**config.mk**
```make
export PLATFORM = ihp-sg13g2
export DESIGN_NAME = bp_out_wb_streamer
export DESIGN_NICKNAME = d
export VERILOG_FILES = /design/src/rtl/bp_out_wb_streamer.sv
export SDC_FILE = /design/constraint.sdc
export NUM_CORES = 1
export LEC_CHECK = 0
export BUFFER_PORTS_ARGS = -buffer_cell sg13g2_buf_2
export CAP_MARGIN = 20
export CORE_UTILIZATION = 54
export CTS_BUF_LIST = sg13g2_buf_8
export CTS_CLUSTER_DIAMETER = 120
export DETAILED_ROUTE_END_ITERATION = 10
export MAX_ROUTING_LAYER = Metal4
export PLACE_DENSITY = 0.83
export SYNTH_ARGS = -nofsm -noshare
export SYNTH_HDL_FRONTEND = slang
export SYNTH_SLANG_ARGS = --single-unit
```
**constraint.sdc**
```tcl
create_clock -name clk -period 1.3 [get_ports clk]
set_input_delay 0.13 -clock clk [delete_from_list [all_inputs] [get_ports clk]]
set_output_delay 0.13 -clock clk [all_outputs]
set_load 0.05 [all_outputs]
```
**src/rtl/bp_out_wb_streamer.sv**
```systemverilog
// bp_out_wb_streamer: write-back reader for the bit-parallel DSP core.
// Walks a range of output-buffer addresses group by group, captures the
// core's registered 64-bit read data into a credit-gated skid FIFO and
// replays it as an AXI4-Stream master with back-pressure.
// Optional feature macro BP_WB_TLAST_EN: mark the final beat of each command
// with m_axis_tlast (a last flag travels with every in-flight read and FIFO
// entry). Without it m_axis_tlast is tied low and the FIFO is data only.
module bp_out_wb_streamer #(
   parameter int unsigned BP_COLS          = 15,
   parameter int unsigned BP_OUT_BUF_DEPTH = 10,
   parameter int unsigned NUM_GRP          = 4,
   parameter int unsigned RD_LAT           = 2,
   parameter int unsigned FIFO_DEPTH       = 8
) (
   input  logic                                  clk,
   input  logic                                  rst_n,
   input  logic                                  start,
   input  logic [BP_OUT_BUF_DEPTH-1:0]           base_addr,
   input  logic [BP_OUT_BUF_DEPTH:0]             num_addr,
   output logic                                  busy,
   output logic                                  done,
   output logic [2:0]                            bp_out_buf_wb_en,
   output logic [BP_COLS*BP_OUT_BUF_DEPTH-1:0]   bp_out_buf_wb_addr,
   input  logic [63:0]                           bp_out_wb_data,
   output logic [63:0]                           m_axis_tdata,
   output logic                                  m_axis_tvalid,
   input  logic                                  m_axis_tready,
   output logic                                  m_axis_tlast
);

   localparam int unsigned AW  = BP_OUT_BUF_DEPTH;
   localparam int unsigned GW  = (NUM_GRP > 1) ? $clog2(NUM_GRP) : 1;
   localparam int unsigned CW  = AW + 1 + GW;
   localparam int unsigned PW  = (FIFO_DEPTH > 1) ? $clog2(FIFO_DEPTH) : 1;
   localparam int unsigned FCW = $clog2(FIFO_DEPTH + 1);
   localparam int unsigned IW  = $clog2(RD_LAT + 1);

   typedef enum logic [1:0] {IDLE, RUN, DRAIN} state_t;

   state_t              state_q, state_d;
   logic [AW-1:0]       addr_q;
   logic [GW-1:0]       grp_q;
   logic [CW-1:0]       rem_q;
   logic [2:0]          en_q;
   logic                busy_q, done_q;
   logic [RD_LAT-1:0]   pipe_q;
   logic [IW-1:0]       inflight_c;
   logic [63:0]         mem [FIFO_DEPTH];
   logic [PW-1:0]       wr_ptr_q, rd_ptr_q;
   logic [FCW-1:0]      fcnt_q;
   logic                tvalid_q;
   logic [63:0]         tdata_q;
   logic                credit_ok_c, issue_c, accept_c, zero_c, finish_c;
   logic                push_c, load_c, pop_c, bypass_c, wr_c;

   // Population count of the in-flight read pipe
   always_comb begin
      inflight_c = '0;
      for (int i = 0; i < int'(RD_LAT); i++) inflight_c = inflight_c + IW'(pipe_q[i]);
   end

   // FIFO/output-stage handshake decode
   always_comb begin
      credit_ok_c = (32'(fcnt_q) + 32'(inflight_c)) < FIFO_DEPTH;
      push_c      = pipe_q[RD_LAT-1];
      load_c      = !tvalid_q || m_axis_tready;
      pop_c       = load_c && (fcnt_q != '0);
      bypass_c    = load_c && (fcnt_q == '0) && push_c;
      wr_c        = push_c && !bypass_c;
   end

   // FSM state register
   always_ff @(posedge clk) begin
      if (!rst_n) state_q <= IDLE;
      else        state_q <= state_d;
   end

   // FSM next-state and command decode
   always_comb begin
      state_d  = state_q;
      issue_c  = 1'b0;
      accept_c = 1'b0;
      zero_c   = 1'b0;
      finish_c = 1'b0;
      case (state_q)
         IDLE: begin
            if (start) begin
               if (num_addr != '0) begin
                  accept_c = 1'b1;
                  state_d  = RUN;
               end else begin
                  zero_c = 1'b1;
               end
            end
         end
         RUN: begin
            if (credit_ok_c) begin
               issue_c = 1'b1;
               if (rem_q == CW'(1)) state_d = DRAIN;
            end
         end
         DRAIN: begin
            if (inflight_c == '0 && fcnt_q == '0 && (!tvalid_q || m_axis_tready)) begin
               finish_c = 1'b1;
               state_d  = IDLE;
            end
         end
         default: state_d = IDLE;
      endcase
   end

   // Read issue, in-flight tracking, FIFO control and output register
   always_ff @(posedge clk) begin
      if (!rst_n) begin
         addr_q   <= '0;
         grp_q    <= '0;
         rem_q    <= '0;
         en_q     <= '0;
         busy_q   <= 1'b0;
         done_q   <= 1'b0;
         pipe_q   <= '0;
         wr_ptr_q <= '0;
         rd_ptr_q <= '0;
         fcnt_q   <= '0;
         tvalid_q <= 1'b0;
         tdata_q  <= '0;
      end else begin
         done_q <= finish_c || zero_c;
         if (accept_c) begin
            busy_q <= 1'b1;
            addr_q <= base_addr;
            grp_q  <= '0;
            rem_q  <= CW'(num_addr) * CW'(NUM_GRP);
         end else if (finish_c) begin
            busy_q <= 1'b0;
         end
         if (issue_c) begin
            en_q  <= 3'(grp_q);
            rem_q <= rem_q - CW'(1);
            if (grp_q == GW'(NUM_GRP - 1)) begin
               grp_q  <= '0;
               addr_q <= addr_q + AW'(1);
            end else begin
               grp_q <= grp_q + GW'(1);
            end
         end
         pipe_q[0] <= issue_c;
         for (int i = 1; i < int'(RD_LAT); i++) pipe_q[i] <= pipe_q[i-1];
         if (wr_c) wr_ptr_q <= (wr_ptr_q == PW'(FIFO_DEPTH - 1)) ? '0 : wr_ptr_q + PW'(1);
         if (pop_c) rd_ptr_q <= (rd_ptr_q == PW'(FIFO_DEPTH - 1)) ? '0 : rd_ptr_q + PW'(1);
         case ({wr_c, pop_c})
            2'b10:   fcnt_q <= fcnt_q + FCW'(1);
            2'b01:   fcnt_q <= fcnt_q - FCW'(1);
            default: fcnt_q <= fcnt_q;
         endcase
         if (load_c) begin
            if (pop_c) begin
               tvalid_q <= 1'b1;
               tdata_q  <= mem[rd_ptr_q];
            end else if (bypass_c) begin
               tvalid_q <= 1'b1;
               tdata_q  <= bp_out_wb_data;
            end else begin
               tvalid_q <= 1'b0;
            end
         end
      end
   end

   // FIFO storage; contents are don't-care while the count is zero
   always_ff @(posedge clk) begin
      if (wr_c) mem[wr_ptr_q] <= bp_out_wb_data;
   end

   // Credit gating must make a push into a full FIFO impossible
   always_ff @(posedge clk) begin
      if (rst_n && wr_c) assert (fcnt_q < FCW'(FIFO_DEPTH)) else $error("skid fifo push while full");
   end

`ifdef BP_WB_TLAST_EN
   logic [RD_LAT-1:0] lpipe_q;
   logic              lmem [FIFO_DEPTH];
   logic              tlast_q;

   // Last-beat flag follows its read through the pipe, FIFO and output stage
   always_ff @(posedge clk) begin
      if (!rst_n) begin
         lpipe_q <= '0;
         tlast_q <= 1'b0;
      end else begin
         lpipe_q[0] <= issue_c && (rem_q == CW'(1));
         for (int i = 1; i < int'(RD_LAT); i++) lpipe_q[i] <= lpipe_q[i-1];
         if (load_c) begin
            if (pop_c)         tlast_q <= lmem[rd_ptr_q];
            else if (bypass_c) tlast_q <= lpipe_q[RD_LAT-1];
            else               tlast_q <= 1'b0;
         end
      end
   end

   // Last-flag storage alongside the data FIFO
   always_ff @(posedge clk) begin
      if (wr_c) lmem[wr_ptr_q] <= lpipe_q[RD_LAT-1];
   end

   assign m_axis_tlast = tlast_q;
`else
   assign m_axis_tlast = 1'b0;
`endif

   assign busy               = busy_q;
   assign done               = done_q;
   assign bp_out_buf_wb_en   = en_q;
   assign bp_out_buf_wb_addr = {BP_COLS{addr_q}};
   assign m_axis_tdata       = tdata_q;
   assign m_axis_tvalid      = tvalid_q;

endmodule

```
==> run metrics, run 1 <==
status=finished, violations left; failing checks=fanout limit, setup timing; VDD IR max=25600 uV; first-pass GRT wire length=159000 um; share of cells above drive strength 1=0.212; final worst-path cycle share=1.12; I/O pin count=a little over 300; Final Cell Area=68900 um^2; CP Cell Sequence=or4_1, o21ai_1, buf_2, nor2_2, nand3_1, buf_4, buf_16, buf_16, mux2_1; Worst-path clk slew=0.03 ns; die width=352 um; register bit total from synthesis=623; Achievable Freq=between 0.6 and 0.7 GHz; Clock Skew=between 0.01 and 0.015 ns; post-detail-place hpwl=approximately 80000 um; Max Cap Viol=0; leakage power=2530 nW; Final Hold Vio Count=0; Iteration-0 DRC Markers=~1000; multiplexer share of the synthesized area=0.275; critical path's largest stage delay=0.25 ns; TritonRoute pass-1 iters=4; synth unique cells=35; CP arrival=1.72 ns; Synth Instances=2199; Total GRT Usage=0.149; clk buf depth=3; Placed Area=~62000 um^2; CP dominant cell by count=buf_16; area delta synth->final=26.8%; routability cong.=0.631; Final ANT Viol Nets=0; prevailing post-synth register cell=dfrbpq_1; die area=124000 um^2; Final WS setup=-0.159 ns; post-synthesis xor/xnor area fraction=0.00294; Startpoint Class=flip-flop; total grt overflow=0; relative slew slack=0.891; count leader, synth=dfrbpq_1; worst-path maximum fanout=8; vias in the first global route=about 21000; commonest cells in the netlist=dfrbpq_1, mux2_1, buf_1; Initial Util=0.547; Place WS=-0.160 ns; Metal3 Wirelength=49000 um; Synth warnings=1; H-Tree Depth=4; CP Class=reg -> reg; fin. max-slew vios=0; WL/cell=about 33 um; die height=352 um; actual slew at the worst max-slew pin=around 0.27 ns; CTS sink count=around 620; Synth Area per Inst=between 20 and 25 um^2; # DRC=0; main combinational cell family by area after synthesis=multiplexers; DRT Metal2 WL=57400 um; Seq/Total Area, Yosys=0.562; Via Count=~20000; post-synthesis compound-gate area fraction=0.0484; row count=a little over 80; initial antenna violation count=0; leading area contributor after synthesis=dfrbpq_1; synth top area cells=dfrbpq_1, mux2_1, mux4_1, buf_1, buf_16; area fraction of the dominant cell type after synthesis=0.562; TritonCTS clock tree=done; post-synthesis simple-gate area fraction=0.0328; Finish-stage setup viols=between 500 and 600; worst hold path type=in -> reg; pins over their fanout limit=1; PortBufs=307; Num CTS Buffers=96; clock latency at the later pin of the worst-skew pair=0.39 ns; DRT Wirelength=109000 um; Mapped Area=54400 um^2; P per Cell Area=814 nW/um^2; Core ar.=99400 um^2; n_diodes=0; num tapcells=0; RSZ-0062 raised after global routing=true; Critical Path RT=1.56 ns; min Tclk post-route=1.46 ns; Root Buffer=buf_8; largest net degree at the start of global routing=17; vias per cell=5.99; slowest stage cell, crit path=or4_1; Metal4 WL post-DR=between 2000 and 3000 um; final layout net count=3431; crit end category=flip-flop
-- layout by cell type (no fill, tap or decap), types with 6 or more instances in the layout --
cell type	Yosys	routed
tiehi	1	623
dfrbpq_1	623	612
mux2_1	556	556
buf_2	45	360
buf_8	21	200
buf_1	275	171
mux4_1	128	128
o21ai_1	95	95
a21oi_1	89	76
dlygate4sd3_1	0	76
a22oi_1	74	74
buf_16	19	67
nor2_1	43	40
nand2_1	42	36
buf_4	27	33
inv_1	24	25
nand3_1	19	19
nor3_1	22	19
nand2b_1	17	17
a21oi_2	1	14
dfrbpq_2	0	11
nor4_1	15	9
a221oi_1	8	8
xnor2_1	7	7
nand4_1	7	7
nor4_2	0	6
nand2_2	0	6
and4_1	6	6
-- worst max-delay path: cells and delay by family, from the launching register on --
kind	cells	cell delay, ns
flops	1	0.19
buf+inv	4	0.46
mux	1	0.16
compound gates	1	0.13
simple gates	3	0.38
-- area by class of cell --
type | count | area [um^2]
clock buffer | 98 | 2310
clock inverter | 2 | 16.3
fill | 3894 | 30400
inverter | 24 | 131
multi-input combinational | 1163 | 19700
sequential | 623 | 30500
tie | 625 | 4540
timing repair buffer | 809 | 11700
-- worst paths after layout --
path,from,end,slack [ns],cells past startpoint
min reg2reg,mem[4][25],mem[4][25],0.29,2
max,fcnt_q[3],mem[3][5],-0.16,9
min,bp_out_wb_data[52],m_axis_tdata[52],0.06,3
max reg2reg,fcnt_q[3],mem[3][5],-0.16,9
-- state kept, by name (all words and copies together), names as in the netlist, named ones only --
name / count
bp_out_buf_wb_en: 2
busy: 1
state_q: 2
done: 1
addr_q: 10
fcnt_q: 4
m_axis_tdata: 64
mem: 512
pipe_q: 2
grp_q: 2
rd_ptr_q: 3
wr_ptr_q: 3
rem_q: 13
m_axis_tvalid: 1
-- what timing repair did --
action | 4_1_cts | 5_1_grt
hold buffers | 74 | 2
pin swaps | 16 | 63
endpoints found under the hold margin | 136 | 7
gates resized for setup | 96 | 158
setup endpoints to repair | 518 | 597
setup buffers | 31 | 26
-- power by group --
part	internal (mW)	switching, mW	total (mW)
sequential	29.2	0.874	30.0
clock	5.56	4.70	10.3
combinational	7.82	8.02	15.8
total	42.6	13.6	56.1
-- metal layers --
metal   vias up  track usage  share of wire
Metal4        0      0.00126          0.027
Metal3      468        0.178           0.45
Metal2     9443        0.262           0.53
Metal1    10100            -              -
Metal5        -            -              0
-- cell families (layout without fill, tap and decap cells) --
family                    after synthesis  count (layout)
AOI/OAI and AO/OA                     269             269
xor gates and xnor gates               11              11
buffers and inverters                 411             933
DFF                                   623             623
muxes                                 684             684
other                                   2             625
and+or+nand+nor                       199             199
-- stage by stage --
step,setup TNS (ns),hold slack (ns),util,std cells,power (mW)
2_1_floorplan,-5.23,0.236,-,2822,38.9
3_3_place_gp,-7.39,0.272,0.629,3118,43.5
3_5_place_dp,-15.57,0.281,0.629,3118,43.9
4_1_cts,-2.37,-0.0280,0.677,3322,54.7
5_1_grt,-78.33,0.00957,0.694,3344,58.0
6_report,-44.20,0.0648,0.694,3344,56.1
Note: power is estimated with default switching activity, not from simulation.
==> inputs of run 2 (changes only) <==
--- a/config.mk
+++ b/config.mk
@@ -7,12 +7,12 @@
 export LEC_CHECK = 0
 export BUFFER_PORTS_ARGS = -buffer_cell sg13g2_buf_2
 export CAP_MARGIN = 20
-export CORE_UTILIZATION = 54
+export CORE_UTILIZATION = 35
 export CTS_BUF_LIST = sg13g2_buf_8
 export CTS_CLUSTER_DIAMETER = 120
 export DETAILED_ROUTE_END_ITERATION = 10
 export MAX_ROUTING_LAYER = Metal4
-export PLACE_DENSITY = 0.83
+export PLACE_DENSITY = 0.59
 export SYNTH_ARGS = -nofsm -noshare
 export SYNTH_HDL_FRONTEND = slang
 export SYNTH_SLANG_ARGS = --single-unit
==> run metrics, run 2 (synthesis gave the netlist of run 1 again) <==
final layout net count=3460 (was 3431); Achievable Freq=0.706 GHz (was 0.686 GHz); fin. max-slew vios=0 (unchanged); leakage power=5750 nW (was 2530 nW); n_diodes=0 (unchanged); Power, Total=56.4 mW (was 56.1 mW); slowest stage cell, crit path=or4_1 (unchanged); die area=184000 um^2 (was 124000 um^2); number of flip-flops under the largest register name=512 (unchanged); Initial Util=0.355 (was 0.547); vias per cell=5.70 (was 5.99); Root Buffer=buf_8 (unchanged); worst-path maximum fanout=7 (was 8); crit end category=flip-flop (unchanged); Place WS=-0.315 ns (was -0.160 ns); actual slew at the worst max-slew pin=0.270 ns (was 0.274 ns); worst path bufs/invs=4 (unchanged); Clk pwr share=0.183 (about the same); relative slew slack=0.892 (was 0.891); Max Cap Viol=0 (unchanged); status=finished, violations left (unchanged); Switching Fraction=0.241 (was 0.242); # DRC=0 (unchanged); Startpoint Class=flip-flop (unchanged); largest net degree at the start of global routing=17 (unchanged); Finish-stage setup viols=294 (was 512); TritonCTS clock tree=done (unchanged); pins over their fanout limit=1 (unchanged); Final Hold Vio Count=0 (unchanged); P per Cell Area=805 nW/um^2 (was 814 nW/um^2); worst hold path type=in -> reg (unchanged); area delta synth->final=28.9% (was 26.8%); Psw=13.6 mW (about the same); Largest Register=mem (unchanged); Final Cell Area=70100 um^2 (was 68900 um^2); Iteration-0 DRC Markers=855 (was 1017); post-detail-place hpwl=83500 um (was 78500 um); commonest non-fill, non-tap cell in the layout=tiehi (unchanged); fillers=8511 (was 3894); vias in the first global route=21100 (was 21200); num tapcells=0 (unchanged); Final WS setup=-0.117 ns (was -0.159 ns); Critical Path RT=1.56 ns (about the same); CP arrival=1.68 ns (was 1.72 ns); CP top delay family=simple AND/OR/NAND/NOR gates (was buffers and inverters); routability cong.=0.571 (was 0.631); Num CTS Buffers=96 (unchanged); Worst-path clk slew=0.03 ns (about the same); Placed Area=62800 um^2 (was 62500 um^2); RSZ-0062 raised after global routing=true (unchanged); row count=103 (was 83); initial antenna violation count=0 (unchanged); Final ANT Viol Nets=0 (unchanged); critical path's largest stage delay=0.22 ns (was 0.25 ns); final worst-path cycle share=1.09 (was 1.12); Core ar.=153000 um^2 (was 99400 um^2); total grt overflow=0 (unchanged); CP Cell Sequence=or4_1, o21ai_1, nor2_2, buf_1, nand3b_1, buf_8, buf_1, buf_8, mux2_1 (was or4_1, o21ai_1, buf_2, nor2_2, nand3_1, buf_4, buf_16, buf_16, mux2_1); CTS sink count=623 (unchanged); die width=429 um (was 352 um); failing checks=fanout limit, setup timing (unchanged); Via Count=19200 (was 20000); clock latency at the later pin of the worst-skew pair=0.39 ns (about the same); die height=429 um (was 352 um); Clock Skew=0.0135 ns (was 0.0144 ns); internal power=42.8 mW (was 42.6 mW); first-pass GRT wire length=163000 um (was 159000 um); share of cells above drive strength 1=0.213 (was 0.212); clk buf depth=3 (unchanged); PortBufs=307 (unchanged); CP Class=reg -> reg (unchanged); most frequent cells in the layout=tiehi, dfrbpq_1, mux2_1 (unchanged); WL/cell=32.6 um (was 32.7 um); Hold Slack=0.0621 ns (was 0.0648 ns); min Tclk post-route=1.42 ns (was 1.46 ns); H-Tree Depth=4 (unchanged); Total GRT Usage=0.104 (was 0.149); DRT Wirelength=110000 um (was 109000 um); Gate power share=0.283 (was 0.282); part of the power in registers=0.534 (was 0.535); TritonRoute pass-1 iters=5 (was 4); VDD IR max=15200 uV (was 25600 uV); I/O pin count=310 (unchanged); Final TNS setup=-18.55 ns (was -44.20 ns)
-- run 2: timing repair --
action / CTS / global route
hold buffers: 83 / 1
gates cloned: 0 / 0
gates resized for setup: 74 / 212
setup buffers: 19 / 49
endpoints found under the hold margin: 148 / 6
endpoints found under the setup margin: 433 / 527
pin swaps: 5 / 28
-- run 2: worst paths after layout --
path / start / endpoint / slack, ns / cells past startpoint
setup / recovery: fcnt_q[3] / mem[1][63] / -0.12 / 9
hold / removal: num_addr[1] / rem_q[3] / 0.06 / 3
setup reg to reg: fcnt_q[3] / mem[1][63] / -0.12 / 9
hold reg to reg: mem[6][23] / mem[6][23] / 0.29 / 2
-- run 2: layout make-up --
type / count / area [um^2] / area share
Clock inverter: 3 / 30.8 / 0.000440
Timing Repair Buffer: 838 / 12800 / 0.183
Sequential cell: 623 / 30500 / 0.436
Multi-Input combinational cell: 1163 / 19700 / 0.281
Clock buffer: 97 / 2290 / 0.0326
Tie cell: 625 / 4540 / 0.0647
Inverter: 24 / 132 / 0.00189
-- run 2: worst min-delay path: cells and delay by family --
family,cells,cell delay (ns)
buffers and inverters,1,0.08
AO/OA/AOI/OAI,2,0.20
-- run 2: metrics by stage --
stage,instances,utilization
floorplan,2822,-
global placement,3127,0.410
detailed placement,3129,0.410
CTS,3331,0.439
global route,3373,0.457
finish,3373,0.457
-- run 2: power by group through the flow --
stage | Sequential (mW) | Clock (mW) | Combinational, mW
floorplan | 31.5 | 0 | 7.39
global placement | 30.3 | 0 | 13.4
detailed placement | 30.4 | 0 | 13.5
CTS | 30.1 | 10.5 | 14.0
global route | 30.3 | 11.2 | 17.1
finish | 30.1 | 10.3 | 16.0
-- run 2: metal layers --
metal   vias to the layer above  GRT usage  wire length, um
Metal1                    10200          -                -
Metal2                     8793      0.185            61200
Metal4                        0   0.000385             1300
Metal3                      239      0.122            47400
Metal5                        -          -                0
==> inputs of run 3 (changes only) <==
--- a/config.mk
+++ b/config.mk
@@ -7,6 +7,7 @@
 export LEC_CHECK = 0
 export BUFFER_PORTS_ARGS = -buffer_cell sg13g2_buf_2
 export CAP_MARGIN = 20
+export CORE_ASPECT_RATIO = 1.75
 export CORE_UTILIZATION = 35
 export CTS_BUF_LIST = sg13g2_buf_8
 export CTS_CLUSTER_DIAMETER = 120
==> run metrics, run 3 (synthesis gave the netlist of run 1 again) <==
WL/cell=34.0 um (was 32.6 um); final layout net count=3473 (was 3460); VDD IR max=24100 uV (was 15200 uV); n_diodes=0 (unchanged); placed insts=3155 (was 3129); Critical Path RT=1.56 ns (about the same); CP Class=reg -> reg (unchanged); Core ar.=154000 um^2 (was 153000 um^2); Iteration-0 DRC Markers=986 (was 855); PortBufs=307 (unchanged); pins over their fanout limit=1 (unchanged); total grt overflow=0 (unchanged); area delta synth->final=29.5% (was 28.9%); Hold Slack=0.0480 ns (was 0.0621 ns); Root Buffer=buf_8 (unchanged); Finish-stage setup viols=271 (was 294); number of flip-flops under the largest register name=512 (unchanged); leakage power=5790 nW (was 5750 nW); Clock Skew=0.0222 ns (was 0.0135 ns); Final Hold Vio Count=0 (unchanged); Largest Register=mem (unchanged); Achievable Freq=0.713 GHz (was 0.706 GHz); RSZ-0062 raised after global routing=true (unchanged); Worst-path clk slew=0.04 ns (was 0.03 ns); Final Util=0.457 (about the same); die width=333 um (was 429 um); vias in the first global route=21100 (about the same); Final WS setup=-0.103 ns (was -0.117 ns); TritonRoute pass-1 iters=4 (was 5); routability cong.=0.736 (was 0.571); clk buf depth=3 (unchanged); R2R cell count=9 (unchanged); Place WS=-0.189 ns (was -0.315 ns); CTS sink count=623 (unchanged); die area=185000 um^2 (was 184000 um^2); fin. max-slew vios=0 (unchanged); min Tclk post-route=1.40 ns (was 1.42 ns); first-pass GRT wire length=170000 um (was 163000 um); Final ANT Viol Nets=0 (unchanged); vias per cell=5.75 (was 5.70); Initial Util=0.353 (was 0.355); row count=137 (was 103); crit end category=flip-flop (unchanged); share of cells above drive strength 1=0.214 (was 0.213); initial antenna violation count=0 (unchanged); Max Cap Viol=0 (unchanged); clock latency at the later pin of the worst-skew pair=0.39 ns (about the same); Finished Layout Cells=3385 (was 3373); Final Cell Area=70400 um^2 (was 70100 um^2); Total GRT Usage=0.109 (was 0.104); most frequent cells in the layout=tiehi, dfrbpq_1, mux2_1 (unchanged); actual slew at the worst max-slew pin=0.258 ns (was 0.270 ns); TritonCTS clock tree=done (unchanged); num tapcells=0 (unchanged); H-Tree Depth=4 (unchanged); final worst-path cycle share=1.08 (was 1.09); failing checks=fanout limit, setup timing (unchanged); Via Count=19500 (was 19200); Startpoint Class=flip-flop (unchanged); fillers=8631 (was 8511); die height=556 um (was 429 um); I/O pin count=310 (unchanged); Placed Area=63500 um^2 (was 62800 um^2); # DRC=0 (unchanged); CP arrival=1.66 ns (was 1.68 ns); largest net degree at the start of global routing=17 (unchanged); DRT Wirelength=115000 um (was 110000 um); worst-path maximum fanout=8 (was 7); Final TNS setup=-10.73 ns (was -18.55 ns); Power, Total=57.0 mW (was 56.4 mW); commonest non-fill, non-tap cell in the layout=tiehi (unchanged); Num CTS Buffers=96 (unchanged); P per Cell Area=809 nW/um^2 (was 805 nW/um^2); relative slew slack=0.897 (was 0.892); WHS Path Cells=4 (was 3); post-detail-place hpwl=87700 um (was 83500 um); worst hold path type=in -> reg (unchanged); status=finished, violations left (unchanged)
run 3: changes by cell type in the layout (fill, tap and decap cells not counted), sizes merged:
cell,change
inv,-2
dlygate4sd3,-10
buf,+24
run 3: final cells by class:
class | instances | area (um^2) | area share
clock inverter | 1 | 18.1 | 0.000258
inverter | 24 | 131 | 0.00186
clock buffer | 98 | 2310 | 0.0328
sequential | 623 | 30500 | 0.434
timing repair buffer | 851 | 13200 | 0.187
multi-input combinational | 1163 | 19700 | 0.279
tie | 625 | 4540 | 0.0644
run 3: per-layer routing:
metal | share of wire | wire [um] | global-route usage
Metal5 | 0 | 0 | -
Metal4 | 0.0088 | 1020 | 0.000295
Metal3 | 0.41 | 47800 | 0.118
Metal2 | 0.58 | 66400 | 0.208
run 3: worst max-delay path, cell delays in order (launching register included):
cell and delay (ns):
dfrbpq_2 0.20, or4_1 0.22, o21ai_1 0.17, nor2_2 0.09, buf_1 0.09, nand2_2 0.08, buf_16 0.11, buf_8 0.08
buf_16 0.08, mux2_1 0.16
run 3: worst paths after layout:
check,startpoint,to,slack [ns]
worst max register to register,fcnt_q[3],mem[0][2],-0.10
worst min register to register,mem[4][24],mem[4][24],0.29
worst max-delay path,fcnt_q[3],mem[0][2],-0.10
worst min-delay path,rst_n,m_axis_tdata[50],0.05
run 3: timing repair:
| item | in CTS | in global routing |
|---|---|---|
| endpoints found under the setup margin | 594 | 682 |
| resized for setup | 83 | 184 |
| pin swaps | 4 | 45 |
| hold endpoints to repair | 164 | 2 |
| setup buffers | 16 | 53 |
| hold buffers | 72 | 2 |
| gates cloned | 0 | 0 |
run 3: where the power goes:
| group | total [mW] | internal, mW | switching (mW) |
|---|---|---|---|
| registers | 30.1 | 29.2 | 0.909 |
| logic | 16.4 | 8.42 | 7.97 |
| clock network | 10.5 | 5.56 | 4.93 |
| total | 57.0 | 43.1 | 13.8 |
